$ cat config.mk
export PLATFORM = asap7
export DESIGN_NAME = ireg_wb_sched
export DESIGN_NICKNAME = d
export VERILOG_FILES = /design/src/rtl/ireg_wb_sched.sv
export SDC_FILE = /design/constraint.sdc
export NUM_CORES = 1
export LEC_CHECK = 0
export BUFFER_PORTS_ARGS = -buffer_cell BUFx3_ASAP7_75t_R
export CELL_PAD_IN_SITES_DETAIL_PLACEMENT = 1
export CELL_PAD_IN_SITES_GLOBAL_PLACEMENT = 1
export CORE_MARGIN = 1
export CORE_UTILIZATION = 45
export CORNER = BC
export DETAILED_ROUTE_END_ITERATION = 6
export PLACE_DENSITY_LB_ADDON = 0.1
export SETUP_SLACK_MARGIN = 15.0
export SLEW_MARGIN = 20
export SYNTH_ARGS = -nofsm -noshare
export SYNTH_HDL_FRONTEND = slang
export SYNTH_SLANG_ARGS = --single-unit
$ cat constraint.sdc
# times in ps, capacitances in fF
create_clock -name clk -period 660 [get_ports clk]
set_input_delay 33 -clock clk [delete_from_list [all_inputs] [get_ports clk]]
set_output_delay 33 -clock clk [all_outputs]
set_load 2 [all_outputs]
$ cat src/rtl/ireg_wb_sched.sv
// Integer register-file write-port scheduler and long-latency scoreboard.
// Arbitrates ALU vs long unit onto one registered write port; stalls decode on hazards.
module ireg_wb_sched #(
    parameter int MAX_OUTST = 4,
    parameter int MAX_WAIT  = 3
) (
    input  logic        clk,
    input  logic        rst_n,
    input  logic        dec_v,
    input  logic [4:0]  dec_rs1,
    input  logic [4:0]  dec_rs2,
    input  logic [4:0]  dec_rd,
    input  logic        dec_rd_v,
    input  logic        dec_long,
    output logic        stall,
    input  logic        alu_v,
    input  logic [4:0]  alu_rd,
    input  logic [31:0] alu_data,
    output logic        alu_hold,
    input  logic        lu_v,
    input  logic [4:0]  lu_rd,
    input  logic [31:0] lu_data,
    output logic        lu_ready,
    output logic        wr_v,
    output logic [4:0]  wr_rd,
    output logic [31:0] wr_data,
    output logic [31:0] busy,
    output logic        err
);

    localparam int CW = $clog2(MAX_OUTST + 1);
    localparam int WW = $clog2(MAX_WAIT + 1);

    logic [CW-1:0] cnt;
    logic [WW-1:0] wcnt;
    logic          full;
    logic          force_lu;
    logic          issue;
    logic          alu_acc;
    logic          lu_xfer;
    logic [31:0]   set_vec;
    logic [31:0]   clr_vec;
    logic [31:0]   busy_nxt;
    logic          wsel_v;
    logic [4:0]    wsel_rd;
    logic [31:0]   wsel_data;

    function automatic logic haz(input logic [4:0] r, input logic [31:0] b);
        return (r != 5'd0) && b[r];
    endfunction

    // Hazard detection and write-port arbitration
    always_comb begin
        full     = (cnt == CW'(MAX_OUTST));
        force_lu = lu_v & (wcnt == WW'(MAX_WAIT));
        stall    = dec_v & (haz(dec_rs1, busy) | haz(dec_rs2, busy)
                 | (dec_rd_v & haz(dec_rd, busy)) | (dec_long & full));
        issue    = dec_v & ~stall & dec_long;
        alu_hold = alu_v & force_lu;
        lu_ready = ~alu_v | force_lu;
        alu_acc  = alu_v & ~force_lu;
        lu_xfer  = lu_v & lu_ready;
    end

    // Scoreboard next state: clear on return, set on issue
    always_comb begin
        set_vec = '0;
        clr_vec = '0;
        if (lu_xfer)
            clr_vec[lu_rd] = 1'b1;
        if (issue && dec_rd_v)
            set_vec[dec_rd] = 1'b1;
        busy_nxt    = (busy & ~clr_vec) | set_vec;
        busy_nxt[0] = 1'b0;
    end

    // Select the accepted writer for the registered write port
    always_comb begin
        wsel_v    = 1'b0;
        wsel_rd   = wr_rd;
        wsel_data = wr_data;
        unique case (1'b1)
            alu_acc: begin
                wsel_v    = (alu_rd != 5'd0);
                wsel_rd   = alu_rd;
                wsel_data = alu_data;
            end
            lu_xfer: begin
                wsel_v    = (lu_rd != 5'd0);
                wsel_rd   = lu_rd;
                wsel_data = lu_data;
            end
            default: ;
        endcase
    end

    // Scoreboard, outstanding counter and sticky error
    always_ff @(posedge clk or negedge rst_n) begin
        if (!rst_n) begin
            busy <= '0;
            cnt  <= '0;
            err  <= 1'b0;
        end else begin
            busy <= busy_nxt;
            if (issue && !lu_xfer)
                cnt <= cnt + CW'(1);
            else if (!issue && lu_xfer && cnt != '0)
                cnt <= cnt - CW'(1);
            if (lu_xfer && lu_rd != 5'd0 && !busy[lu_rd])
                err <= 1'b1;
        end
    end

    // Starvation counter for the long unit
    always_ff @(posedge clk or negedge rst_n) begin
        if (!rst_n)
            wcnt <= '0;
        else if (lu_xfer || !lu_v)
            wcnt <= '0;
        else if (wcnt != WW'(MAX_WAIT))
            wcnt <= wcnt + WW'(1);
    end

    // Registered write port; address/data hold when idle
    always_ff @(posedge clk or negedge rst_n) begin
        if (!rst_n) begin
            wr_v    <= 1'b0;
            wr_rd   <= '0;
            wr_data <= '0;
        end else begin
            wr_v    <= wsel_v;
            wr_rd   <= wsel_rd;
            wr_data <= wsel_data;
        end
    end

endmodule
---- Word-level counts from Yosys, hierarchy flattened ----
Cells that the tools add are included.
storage, ports and cells
  bits of input ports ..................... 96
  word-level logic and storage cells ...... 84
  output and inout bits ................... 74
  register bits after elaboration ......... 75
cells by class
  muxes and demuxes ....................... 21
  $add $sub $neg .......................... 3
  bitwise gates (word level) .............. 19
  reductions and logical operators ........ 25
  $lt $le $gt $ge ......................... 6
  equality and inequality tests ........... 3
operators by type and width
  operator                                                            number
  2-to-1 mux 32 bit                                                   2
  case mux 32 bit (2 select lines)                                    1
  AND 32 bit                                                          1
  NOT 32 bit                                                          1
  bitwise OR 32 bit                                                   1
  nonzero test 5 bit                                                  5
  less-than comparator 5 x 6 -> 1 bit (second input constant)         4
  binary-select mux 1 bit (select 5 bit)                              4
  logical AND 1 bit                                                   11
  demux 1 bit (select 5 bit)                                          2
  greater-or-equal comparator 5 x 1 -> 1 bit (second input constant)  2
  case mux 5 bit (2 select lines)                                     1
  AND 1 bit                                                           9
  2-to-1 mux 1 bit                                                    6
  2-to-1 mux 3 bit                                                    2
  nonzero test 2 bit                                                  3
  zero test 1 bit                                                     4
  2-to-1 mux 2 bit                                                    2
  bitwise OR 1 bit                                                    4
  adder 3 x 1 -> 3 bit (second input constant)                        1
  == test 3 bit (second input constant)                               1
  NOT 1 bit                                                           3
  nonzero test 3 bit                                                  1
  subtractor 3 x 1 -> 3 bit (second input constant)                   1
  other kinds (5)                                                     5

---- Depth between registers and ports, before layout ----
Gate-level depths: netlist (run 1).
  word-level depth ........................ 15
  gate-level depth with buffers ........... 11
  gate-level depth less buffers ........... 8

---- Worst setup path before layout (run 1) ----
Ideal clock, no wire load.
  kind .................................... reg-to-reg
  from .................................... register busy[10]
  to ...................................... register busy[29]
  cell stages (with the launch flop) ...... 9
  period minus slack after synthesis ...... 242.4 ps
  buffers on the path ..................... 0
  required time ........................... 645.2 ps
  library setup time ...................... 14.8 ps
  setup slack ............................. 417.6 ps
  arrival time ............................ 227.6 ps
  path through ............................ DFFASRHQNx1 INVx1 OA211x2 OR3x1 AO33x2 OAI22x1 AND2x2 AND4x2 AO21x1
on the way
  word-level cells in the longest chain between the ends .. 13
  elaborated cells between the ends (all ways) .. 20
  those cells by class .................... mux (7); bitwise (9); reduce/logical (4)
RTL lines
  element                                               RTL line  text
  start: declaration                                    27        output logic [31:0] busy,
  start signal: assignment                              104       busy <= busy_nxt;
  binary-select mux 1 bit (select 5 bit)                49        return (r != 5'd0) && b[r];
  2-to-1 mux 1 bit (implied by the code)                49
  logical AND 1 bit                                     49
  bitwise OR 1 bit / AND 1 bit (equally long branches)  56, 57
  bitwise OR 1 bit (*) (2 in series)                    57        | (dec_rd_v & haz(dec_rd, busy)) | (dec_long & full));
  AND 1 bit (*)                                         56        stall = dec_v & (haz(dec_rs1, busy) | haz(dec_rs2, busy)
  NOT 1 bit (*)                                         58        issue = dec_v & ~stall & dec_long;
  AND 1 bit (*) (2 in series)                           58
  logical AND 1 bit (*)                                 71        if (issue && dec_rd_v)
  2-to-1 mux 32 bit (*)                                 71
  bitwise OR 32 bit (*)                                 73        busy_nxt = (busy & ~clr_vec) | set_vec;
  named net busy_nxt[29]                                43        logic [31:0] busy_nxt;
The timed path passes the listed nets; every way through them passes the cells marked *. The select of a mux whose other input is x is not followed.
A chain may end at the register's enable or synchronous reset.

---- Worst setup path after layout (run 1) ----
  from .................................... register wcnt[0]
  to ...................................... register cnt[1]
on the way
  word-level cells in the longest chain between the ends .. 7
  elaborated cells between the ends (all ways) .. 10
  those cells by class .................... eq/ne (1); mux (1); bitwise (3); reduce/logical (5)
RTL lines
  element                                                        RTL line  text
  start: declaration                                             35        logic [WW-1:0] wcnt;
  start signal: assignment                                       121       wcnt <= wcnt + WW'(1);
  == test 2 bit (*)                                              55        force_lu = lu_v & (wcnt == WW'(MAX_WAIT));
  AND 1 bit (*)                                                  55
  bitwise OR 1 bit (*)                                           60        lu_ready = ~alu_v | force_lu;
  AND 1 bit (*)                                                  62        lu_xfer = lu_v & lu_ready;
  zero test 1 bit / logical AND 1 bit (equally long branches)    105, 107
  logical AND 1 bit (on tied branches)                           105, 107
  2-to-1 mux 3 bit / nonzero test 2 bit (equally long branches)  --
  end signal: assignment                                         106       cnt <= cnt + CW'(1);
  end signal: assignment                                         108       cnt <= cnt - CW'(1);
  end: declaration                                               34        logic [CW-1:0] cnt;
Every way passes the cells marked *; elsewhere a longest branch is shown, timed or not.

==> results.yml, run 1 <==
outcome:
  status: "completed"
global_routing:
  grt_overflow: 0
  grt_start_max_net_pins: 76
  grtUsageTotal: 0.131
  grt_pass1_vias: 6658
  grt_pass1_wl_mm: 3.66
floorplan:
  start_util: 0.460
  core-area_um2: 163
  ios: 170
  die-area_um2: 222
  die_h_um: 14.9
  fp-row-count: 47
  die_x_um: 14.9
logic_synthesis:
  yosysTopAreaCell: "DFFASRHQNx1"
  ys_seq_area_frac: 0.379
  synth.top_cell.area_share: 0.379
  synth_comb_area_leader: "compound AO/OA/AOI/OAI gates"
  synth-simple-area-share: 0.204
  synthDistinctLibCells: 38
  synthCells: 572
  syn_area_um2: 75.0
  synth_compound_area_frac: 0.313
  synth_adder_area_share: 0
  ys_ff_latch: 75
  synthXorXnorAreaFrac: 0.00214
  ys.warnings.count: 1
  avgSynthCellArea_um2: 0.131
  netlist_top_cells_area: "DFFASRHQNx1 (38%), AO222x2 (8.4%), NAND2x1 (7.2%), OA211x2 (7.2%), INVx1 (5.5%)"
pwr:
  power_frac_clock: 0.246
  power.static_leakage_nw: 51.2
  pwr-share-seq: 0.360
  p_per_area_nw_per_um2: 5200
  switching_share: 0.377
  combPwrFrac: 0.394
  p_sw_mw: 0.196
  p_int_mw: 0.323
  vdd_drop_max_mv: 1.36
sta:
  max_slew_margin: 0.351
  skew_ps: 4.02
  setup_viol_count_final: 0
  holdWs_ps: 5.81
  period_needed_ps: 306
  max_freq_ghz: 3.27
  final_hold_viol_count: 0
  slew_viol_final: 0
  worst_pin_slew_ps: 208
  tns_ps: 0
  rsz0062_at_grt: "no"
  post-route-period-util: 0.464
placed_design:
  io_buffers: 168
  dpl.hpwl_mm: 1.74
  place_congestion: 0.603
clock_tree:
  h-tree-depth: 3
  cts_resized: 0
  root_buffer: "BUFx4"
  hold_buffers: 67
  clockBufferDepth: 2
  clkSlewWorstSetupHoldPaths_ps: 19
  clock-sinks: 75
  clk_latency_ps: 49
  tritoncts: "done"
  numCtsBuffers: 9
  post-cts-setup-buffers: 0
worst_setup_path:
  crit_chain: "NOR2x1 > AOI21x1 > INVx1 > AND2x2 > NOR2x1 > NOR2x1 > AO32x1 > OR3x1"
  end_kind: "register"
  max_stage_delay_ps: 56
  cp_num_buf_inv: 1
  r2r-start: "wcnt[0]$_DFF_PN0_"
  crit_path_frequent_cell: "NOR2x1"
  path_delay_family: "simple AND/OR/NAND/NOR gates"
  worstPathArrival_ps: 353
  required_ps: 706
  crit_path_start: "wcnt[0]$_DFF_PN0_"
  criticalPathCategory: "register to register"
  worst-path-max-fanout: 40
  slowest_stage: "AND2x2"
  setup.worst_path.start_class: "register"
layout:
  drive_gt1_frac: 0.436
  nets: 951
  n_antenna_cell: 0
  final_common_cell: "BUFx3"
  mostFrequentLayoutCells: "BUFx3 (168), INVx1 (94), DFFASRHQNx1 (75), TIEHIx1 (75), BUFx2 (70)"
  area_delta_synth_final_pct: 32.9
job:
  cap_violations: 0
routing:
  routed_wl_mm: 2.46
  wl_per_cell_um: 2.58
  ant_nets: 0
  drt_iter0_markers: 228
  drt-pass1-iter-count: 4
  drc: 0
  vias: 7137
  via_per_inst: 7.48
worst_hold_path:
  hold_path_class: "input pin to async pin"
-- synth_stat cells (all sizes together) --
cell / instances
NAND2: 62
AOI211: 2
OAI22: 1
DFFASRHQN: 75
AND4: 12
OR4: 5
OA33: 3
AOI21: 29
INV: 95
OA21: 3
AO31: 1
OR2: 2
AOI221: 1
OR5: 2
AO221: 1
AO222: 36
AOI22: 3
AO33: 1
AND3: 27
AO22: 1
OA22: 1
TIEHI: 1
TIELO: 1
NOR2: 20
AND2: 21
OAI21: 3
AO21: 45
OR3: 16
OA211: 46
AO32: 11
OA222: 1
XOR2: 1
NOR3: 2
BUF: 41
-- metrics by stage --
| step | worst slack, ps | power, mW | utilization | cells | area [um^2] |
|---|---|---|---|---|---|
| 2_1_floorplan | 418 | 0.310 | - | 646 | 78.3 |
| 3_3_place_gp | 319 | 0.376 | 0.566 | 867 | 92.3 |
| 3_5_place_dp | 362 | 0.379 | 0.567 | 868 | 92.5 |
| 4_1_cts | 357 | 0.515 | 0.610 | 951 | 99.5 |
| 5_1_grt | 339 | 0.532 | 0.611 | 954 | 99.7 |
| 6_report | 354 | 0.518 | 0.611 | 954 | 99.7 |
-- logic make-up (layout without fill, tap and decap cells) --
group           after synthesis  in the layout
compound gates              189            189
simple gates                169            169
buf+inv                     136            350
flops                        75             75
other cells                   2             76
xor+xnor                      1              1
-- state kept, by name, indices dropped and copies added (netlist names) --
name     count
err          1
wr_v         1
busy        31
wr_data     32
cnt          3
wr_rd        5
wcnt         2
-- worst paths after layout --
path,endpoint,slack [ps],cells past startpoint
worst min-delay path,busy[22]$_DFF_PN0_,6,1
worst max register to register,cnt[1]$_DFFE_PN0P_,354,8
min in group clk,wr_rd[3]$_DFFE_PN0P_,7,2
max in group asynchronous,wr_data[28]$_DFFE_PN0P_,602,1
worst max-delay path,cnt[1]$_DFFE_PN0P_,354,8
worst min register to register,err$_DFFE_PN0P_,37,1
-- power groups by stage --
stage | registers (mW) | clock network (mW) | logic, mW
2_1_floorplan | 0.184 | 0 | 0.126
3_3_place_gp | 0.189 | 0 | 0.187
3_5_place_dp | 0.190 | 0 | 0.189
4_1_cts | 0.186 | 0.127 | 0.202
5_1_grt | 0.188 | 0.132 | 0.212
6_report | 0.187 | 0.128 | 0.204
-- final cells by class --
cell class,count,area (um^2)
Tie cell,76,3.32
Clock buffer,11,1.33
Timing Repair Buffer,239,20.0
Tap cell,94,2.74
Multi-Input combinational cell,359,38.9
Clock inverter,5,0.729
Fill cell,1285,63.4
Inverter,95,4.17
Sequential cell,75,28.4
-- metal layers --
| metal | vias up | routed length (um) | part of all wire | GRT usage |
|---|---|---|---|---|
| M3 | 597 | 1200 | 0.49 | 0.262 |
| M5 | 0 | 121 | 0.049 | 0.0415 |
| M7 | - | 0 | 0 | 0 |
| M2 | 3869 | 827 | 0.34 | 0.288 |
| M1 | 2549 | - | - | - |
| M6 | 0 | 0 | 0 | 0 |
| M4 | 122 | 316 | 0.13 | 0.0481 |
No activity file was read; power rests on OpenSTA's default activity.
==> run 2, diff against run 1 <==
Settings changed: CORE_UTILIZATION 45 to 41.
Clock period 660 ps to 321 ps, I/O delays scaled along.
==> run 2 against run 1 <==
The flow now finishes with violations (hold timing); via count is 7.4% higher; setup slack worse by 310 ps; critical path depth stayed put; global-route usage is 0.33 points higher; clock power is 87% higher; total power is 110% higher; design area is 5.4% higher; first-iteration DRC count is 1.8% higher; sequential power is 100% higher; worst hold slack worse by 6.5 ps; critical endpoint is now stall.
==> results.yml, run 2 (synthesis results as in run 1) <==
outcome:
  status: "finished, violations left"
  violations: "hold timing"
worst_setup_path:
  worstPathArrival_ps: 262
  worstReg2RegEnd: "cnt[1]$_DFFE_PN0P_"
  required_ps: 305
  worst-path-max-fanout: 5
  rr_worst_depth: 8
  criticalPathCategory: "register to output pin"
  r2r-start: "busy[10]$_DFF_PN0_"
  setup.worst_path.start_class: "register"
  end_kind: "output pin"
  reg2reg_setup_slack_ps: 57
clock_tree:
  clock-sinks: 75
  tritoncts: "done"
  clockBufferDepth: 2
  clk_latency_ps: 49
  post-cts-setup-buffers: 0
  cts_resized: 0
  numCtsBuffers: 9
  clkSlewWorstSetupHoldPaths_ps: 19
  root_buffer: "BUFx4"
  h-tree-depth: 3
floorplan:
  die-area_um2: 241
  die_x_um: 15.5
  start_util: 0.420
  ios: 170
  core-area_um2: 179
  fp-row-count: 49
  die_h_um: 15.5
global_routing:
  grt_start_max_net_pins: 76
  grt_pass1_vias: 7277
  busiest_layer: "M3"
  grtUsageTotal: 0.134
  grt_pass1_wl_mm: 4.06
  m2_usage: 0.286
  grtUsagem3: 0.290
  global_route.usage.m4: 0.0333
  grt_overflow: 0
layout:
  area_delta_synth_final_pct: 40.0
  biggestRegsByFlops: "wr_data: 32 flops, busy: 31 flops, wr_rd: 5 flops"
  drive_gt1_frac: 0.483
  n_antenna_cell: 0
  final_common_cell: "BUFx3"
  top_register: "wr_data"
  mostFrequentLayoutCells: "BUFx3 (171), BUFx2 (148), INVx1 (94), DFFASRHQNx1 (75), TIEHIx1 (75)"
  largest_register_ffs: 32
  nets: 1031
routing:
  drt_iter0_markers: 232
  wl_per_cell_um: 2.61
  drt-pass1-iter-count: 4
  vias: 7666
  via_per_inst: 7.39
  ant_nets: 0
  drc: 0
  routed_wl_mm: 2.71
sta:
  max_freq_ghz: 3.60
  rsz0062_at_grt: "no"
  max_slew_margin: 0.211
  tns_ps: 0
  post-route-period-util: 0.866
  holdWs_ps: -0.703
  skew_ps: 3.71
  period_needed_ps: 278
  worst_pin_slew_ps: 252
  setup_viol_count_final: 0
  layout_setup_ws_ps: 43.0
  slew_viol_final: 0
  final_hold_viol_count: 1
pwr:
  power_frac_clock: 0.224
  p_per_area_nw_per_um2: 10200
  p_int_mw: 0.664
  power.static_leakage_nw: 54.3
  pwr-share-seq: 0.359
  p_sw_mw: 0.405
  combPwrFrac: 0.418
  vdd_drop_max_mv: 2.79
  switching_share: 0.379
  power.total_mw: 1.07
placed_design:
  place_congestion: 0.569
  io_buffers: 168
  preCtsSetupSlack_ps: 60.7
  dpl.hpwl_mm: 1.78
job:
  cap_violations: 0
worst_hold_path:
  hold_path_class: "input pin to async pin"
run 2: worst max-delay path, stage by stage, from the launching register on:
cell,delay [ps]
DFFASRHQNx1,60
INVx1,13
OA211x2,25
OR3x1,20
AO33x2,31
OAI22x1,15
AND2x2,23
AOI21x1,10
BUFx3,15
run 2: power by group through the flow:
stage / logic [mW] / registers [mW] / clock network [mW]
floorplan: 0.260 / 0.378 / 0
global placement: 0.386 / 0.388 / 0
detailed placement: 0.390 / 0.390 / 0
CTS: 0.439 / 0.382 / 0.236
global route: 0.463 / 0.385 / 0.248
finish: 0.447 / 0.383 / 0.239
run 2: per-layer routing:
layer | up-vias | routed length, um
M1 | 2708 | -
M2 | 4201 | 912
M3 | 628 | 1390
M4 | 127 | 270
M5 | 2 | 132
M6 | 0 | 0
M7 | - | 0
run 2: repair_timing:
item	in CTS	in global routing
endpoints found under the setup margin	0	0
hold buffers	147	1
endpoints found under the hold margin	58	2
run 2: cell type report:
type | instances | area (um^2)
Tap cell | 98 | 2.86
Inverter | 95 | 4.17
Sequential cell | 75 | 28.4
Fill cell | 1437 | 73.6
Multi-Input combinational cell | 359 | 38.9
Clock inverter | 5 | 0.452
Tie cell | 76 | 3.32
Timing Repair Buffer | 319 | 25.7
Clock buffer | 10 | 1.15
run 2: per-stage QoR:
stage | utilization | instances | hold WS (ps) | area [um^2]
2_1_floorplan | - | 646 | -0.853 | 78.3
3_3_place_gp | 0.519 | 874 | 31.1 | 92.7
3_5_place_dp | 0.519 | 874 | 31.8 | 92.7
4_1_cts | 0.588 | 1036 | 2.42 | 105
5_1_grt | 0.588 | 1037 | 1.19 | 105
6_report | 0.588 | 1037 | -0.703 | 105
run 2: how the worst max path moves through the flow:
stage | startpoint | endpoint | slack [ps] | cells after the start
floorplan | busy[10]$_DFF_PN0_ | busy[29]$_DFF_PN0_ | 79 | 8
global placement | dec_rd[1] | cnt[1]$_DFFE_PN0P_ | 63 | 9
detailed placement | dec_rd[1] | cnt[1]$_DFFE_PN0P_ | 61 | 9
CTS | busy[10]$_DFF_PN0_ | stall | 45 | 8
global route | busy[10]$_DFF_PN0_ | stall | 36 | 8
finish | busy[10]$_DFF_PN0_ | stall | 43 | 8
==> run 3, diff against run 2 <==
Settings changed: CORE_ASPECT_RATIO set to 1.5, CORE_UTILIZATION 41 to 35.
Clock period 321 ps to 340 ps, I/O delays scaled along.
==> run 3 against run 2 <==
The flow now finishes without violations; wire length is 4.5% higher; via count is 1.4% lower; total power is 2.0% lower; critical path type unchanged.
==> results.yml, run 3 (synthesis results as in run 1) <==
outcome:
  status: "completed"
sta:
  rsz0062_at_grt: "no"
  period_needed_ps: 283
  skew_ps: 3.03
  setup_viol_count_final: 0
  slew_viol_final: 0
  post-route-period-util: 0.831
  tns_ps: 0
  max_freq_ghz: 3.54
  worst_pin_slew_ps: 239
  final_hold_viol_count: 0
  max_slew_margin: 0.253
worst_setup_path:
  end_kind: "output pin"
  cp_num_buf_inv: 2
  criticalPathCategory: "register to output pin"
  max_stage_delay_ps: 61
  endpoint: "stall"
  worstReg2RegEnd: "busy[7]$_DFF_PN0_"
  r2r-start: "busy[10]$_DFF_PN0_"
  setup.worst_path.start_class: "register"
  path_delay_family: "compound AO/OA/AOI/OAI gates"
  crit_path_start: "busy[10]$_DFF_PN0_"
  rr_worst_depth: 8
  cp.depth: 8
  slowest_stage: "DFFASRHQNx1"
  reg2reg_setup_slack_ps: 75
  worst-path-max-fanout: 5
  crit_chain: "INVx1 > OA211x2 > OR3x1 > AO33x2 > OAI22x1 > AND2x2 > AOI21x1 > BUFx3"
  required_ps: 323
  worstPathArrival_ps: 266
layout:
  multi_input_area_um2: 38.9
  drive_gt1_frac: 0.483
  top_register: "wr_data"
  fillers: 1557
  mostFrequentLayoutCells: "BUFx3 (170), BUFx2 (149), INVx1 (94), DFFASRHQNx1 (75), TIEHIx1 (75)"
  stdcell_area_um2: 106
  register_area_um2: 28.4
  final_common_cell: "BUFx3"
  biggestRegsByFlops: "wr_data: 32 flops, busy: 31 flops, wr_rd: 5 flops"
  largest_register_ffs: 32
  n_antenna_cell: 0
  nets: 1030
  area_delta_synth_final_pct: 41.7
clock_tree:
  root_buffer: "BUFx4"
  h-tree-depth: 3
  clk_latency_ps: 49
  numCtsBuffers: 9
  clkSlewWorstSetupHoldPaths_ps: 20
  post-cts-setup-buffers: 0
  clockBufferDepth: 2
  clock-sinks: 75
  tritoncts: "done"
pwr:
  power.static_leakage_nw: 54.6
  p_per_area_nw_per_um2: 9850
  vdd_drop_max_mv: 2.12
global_routing:
  grt_start_max_net_pins: 76
  grt_overflow: 0
  grt_pass1_wl_mm: 4.19
  grt_pass1_vias: 7378
  grtUsageTotal: 0.123
placed_design:
  place_congestion: 0.597
  dpl.hpwl_mm: 2.00
  placed_cell_area_um2: 93.6
  io_buffers: 168
routing:
  wl_per_cell_um: 2.64
  drc: 0
  vias: 7561
  drt_iter0_markers: 152
  drt-pass1-iter-count: 4
  via_per_inst: 7.06
  routed_wl_mm: 2.83
  ant_nets: 0
floorplan:
  die_x_um: 14.0
  die-area_um2: 278
  core-area_um2: 212
  start_util: 0.354
  die_h_um: 19.9
  ios: 170
  fp-row-count: 66
job:
  cap_violations: 0
worst_hold_path:
  hold_path_class: "input pin to async pin"
-- run 3: cell types whose count changed in the layout (fill, tap and decap cells not counted), sizes merged --
| cell | before | now |
|---|---|---|
| BUF | 329 | 332 |
| INV | 100 | 97 |
-- run 3: power breakdown --
group          internal (mW)  leakage [nW]  switching, mW
clock network          0.136          1.62          0.126
registers              0.315          8.73         0.0466
logic                  0.218          44.3          0.205
-- run 3: final cells by class --
class,count,area share
multi-input combinational,359,0.366
sequential,75,0.267
timing repair buffer,318,0.241
inverter,95,0.0392
tap,132,0.0362
tie,76,0.0313
clock buffer,14,0.0170
clock inverter,2,0.00165
-- run 3: stage by stage --
stage	hold WS [ps]	utilization	total power, mW	setup WS [ps]	std cells
detailed placement	32.4	0.442	0.742	78.5	907
finish	1.52	0.502	1.05	57.4	1071
global placement	32.1	0.442	0.738	79.7	907
floorplan	0.0965	-	0.602	97.6	646
CTS	2.80	0.502	1.05	57.4	1070
global route	3.79	0.502	1.08	50.0	1071
-- run 3: worst min path at each step --
stage	endpoint	depth (start not counted)
after floorplan	busy[10]$_DFF_PN0_	0
after global placement	wcnt[1]$_DFF_PN0_	2
after detailed placement	wcnt[1]$_DFF_PN0_	2
after CTS	wcnt[0]$_DFF_PN0_	4
after global routing	wcnt[0]$_DFF_PN0_	4
final	wr_data[23]$_DFFE_PN0P_	3
-- run 3: worst min-delay path, delay by kind of cell --
| kind | cells | cell delay, ps |
|---|---|---|
| buf+inv | 3 | 63 |
-- run 3: what timing repair did --
action                     in CTS  in global routing
hold endpoints to repair       46                  3
hold buffers                  147                  1
resized for setup               0                  0
setup endpoints to repair       0                  0
-- run 3: metal layers --
layer	global-route usage	wire, um	share of wire	up-vias
M7	0	0	0	-
M1	-	-	-	2707
M4	0.0272	216	0.076	119
M3	0.290	1570	0.56	477
M5	0.0460	154	0.054	0
M6	0	0	0	0
M2	0.228	887	0.31	4258
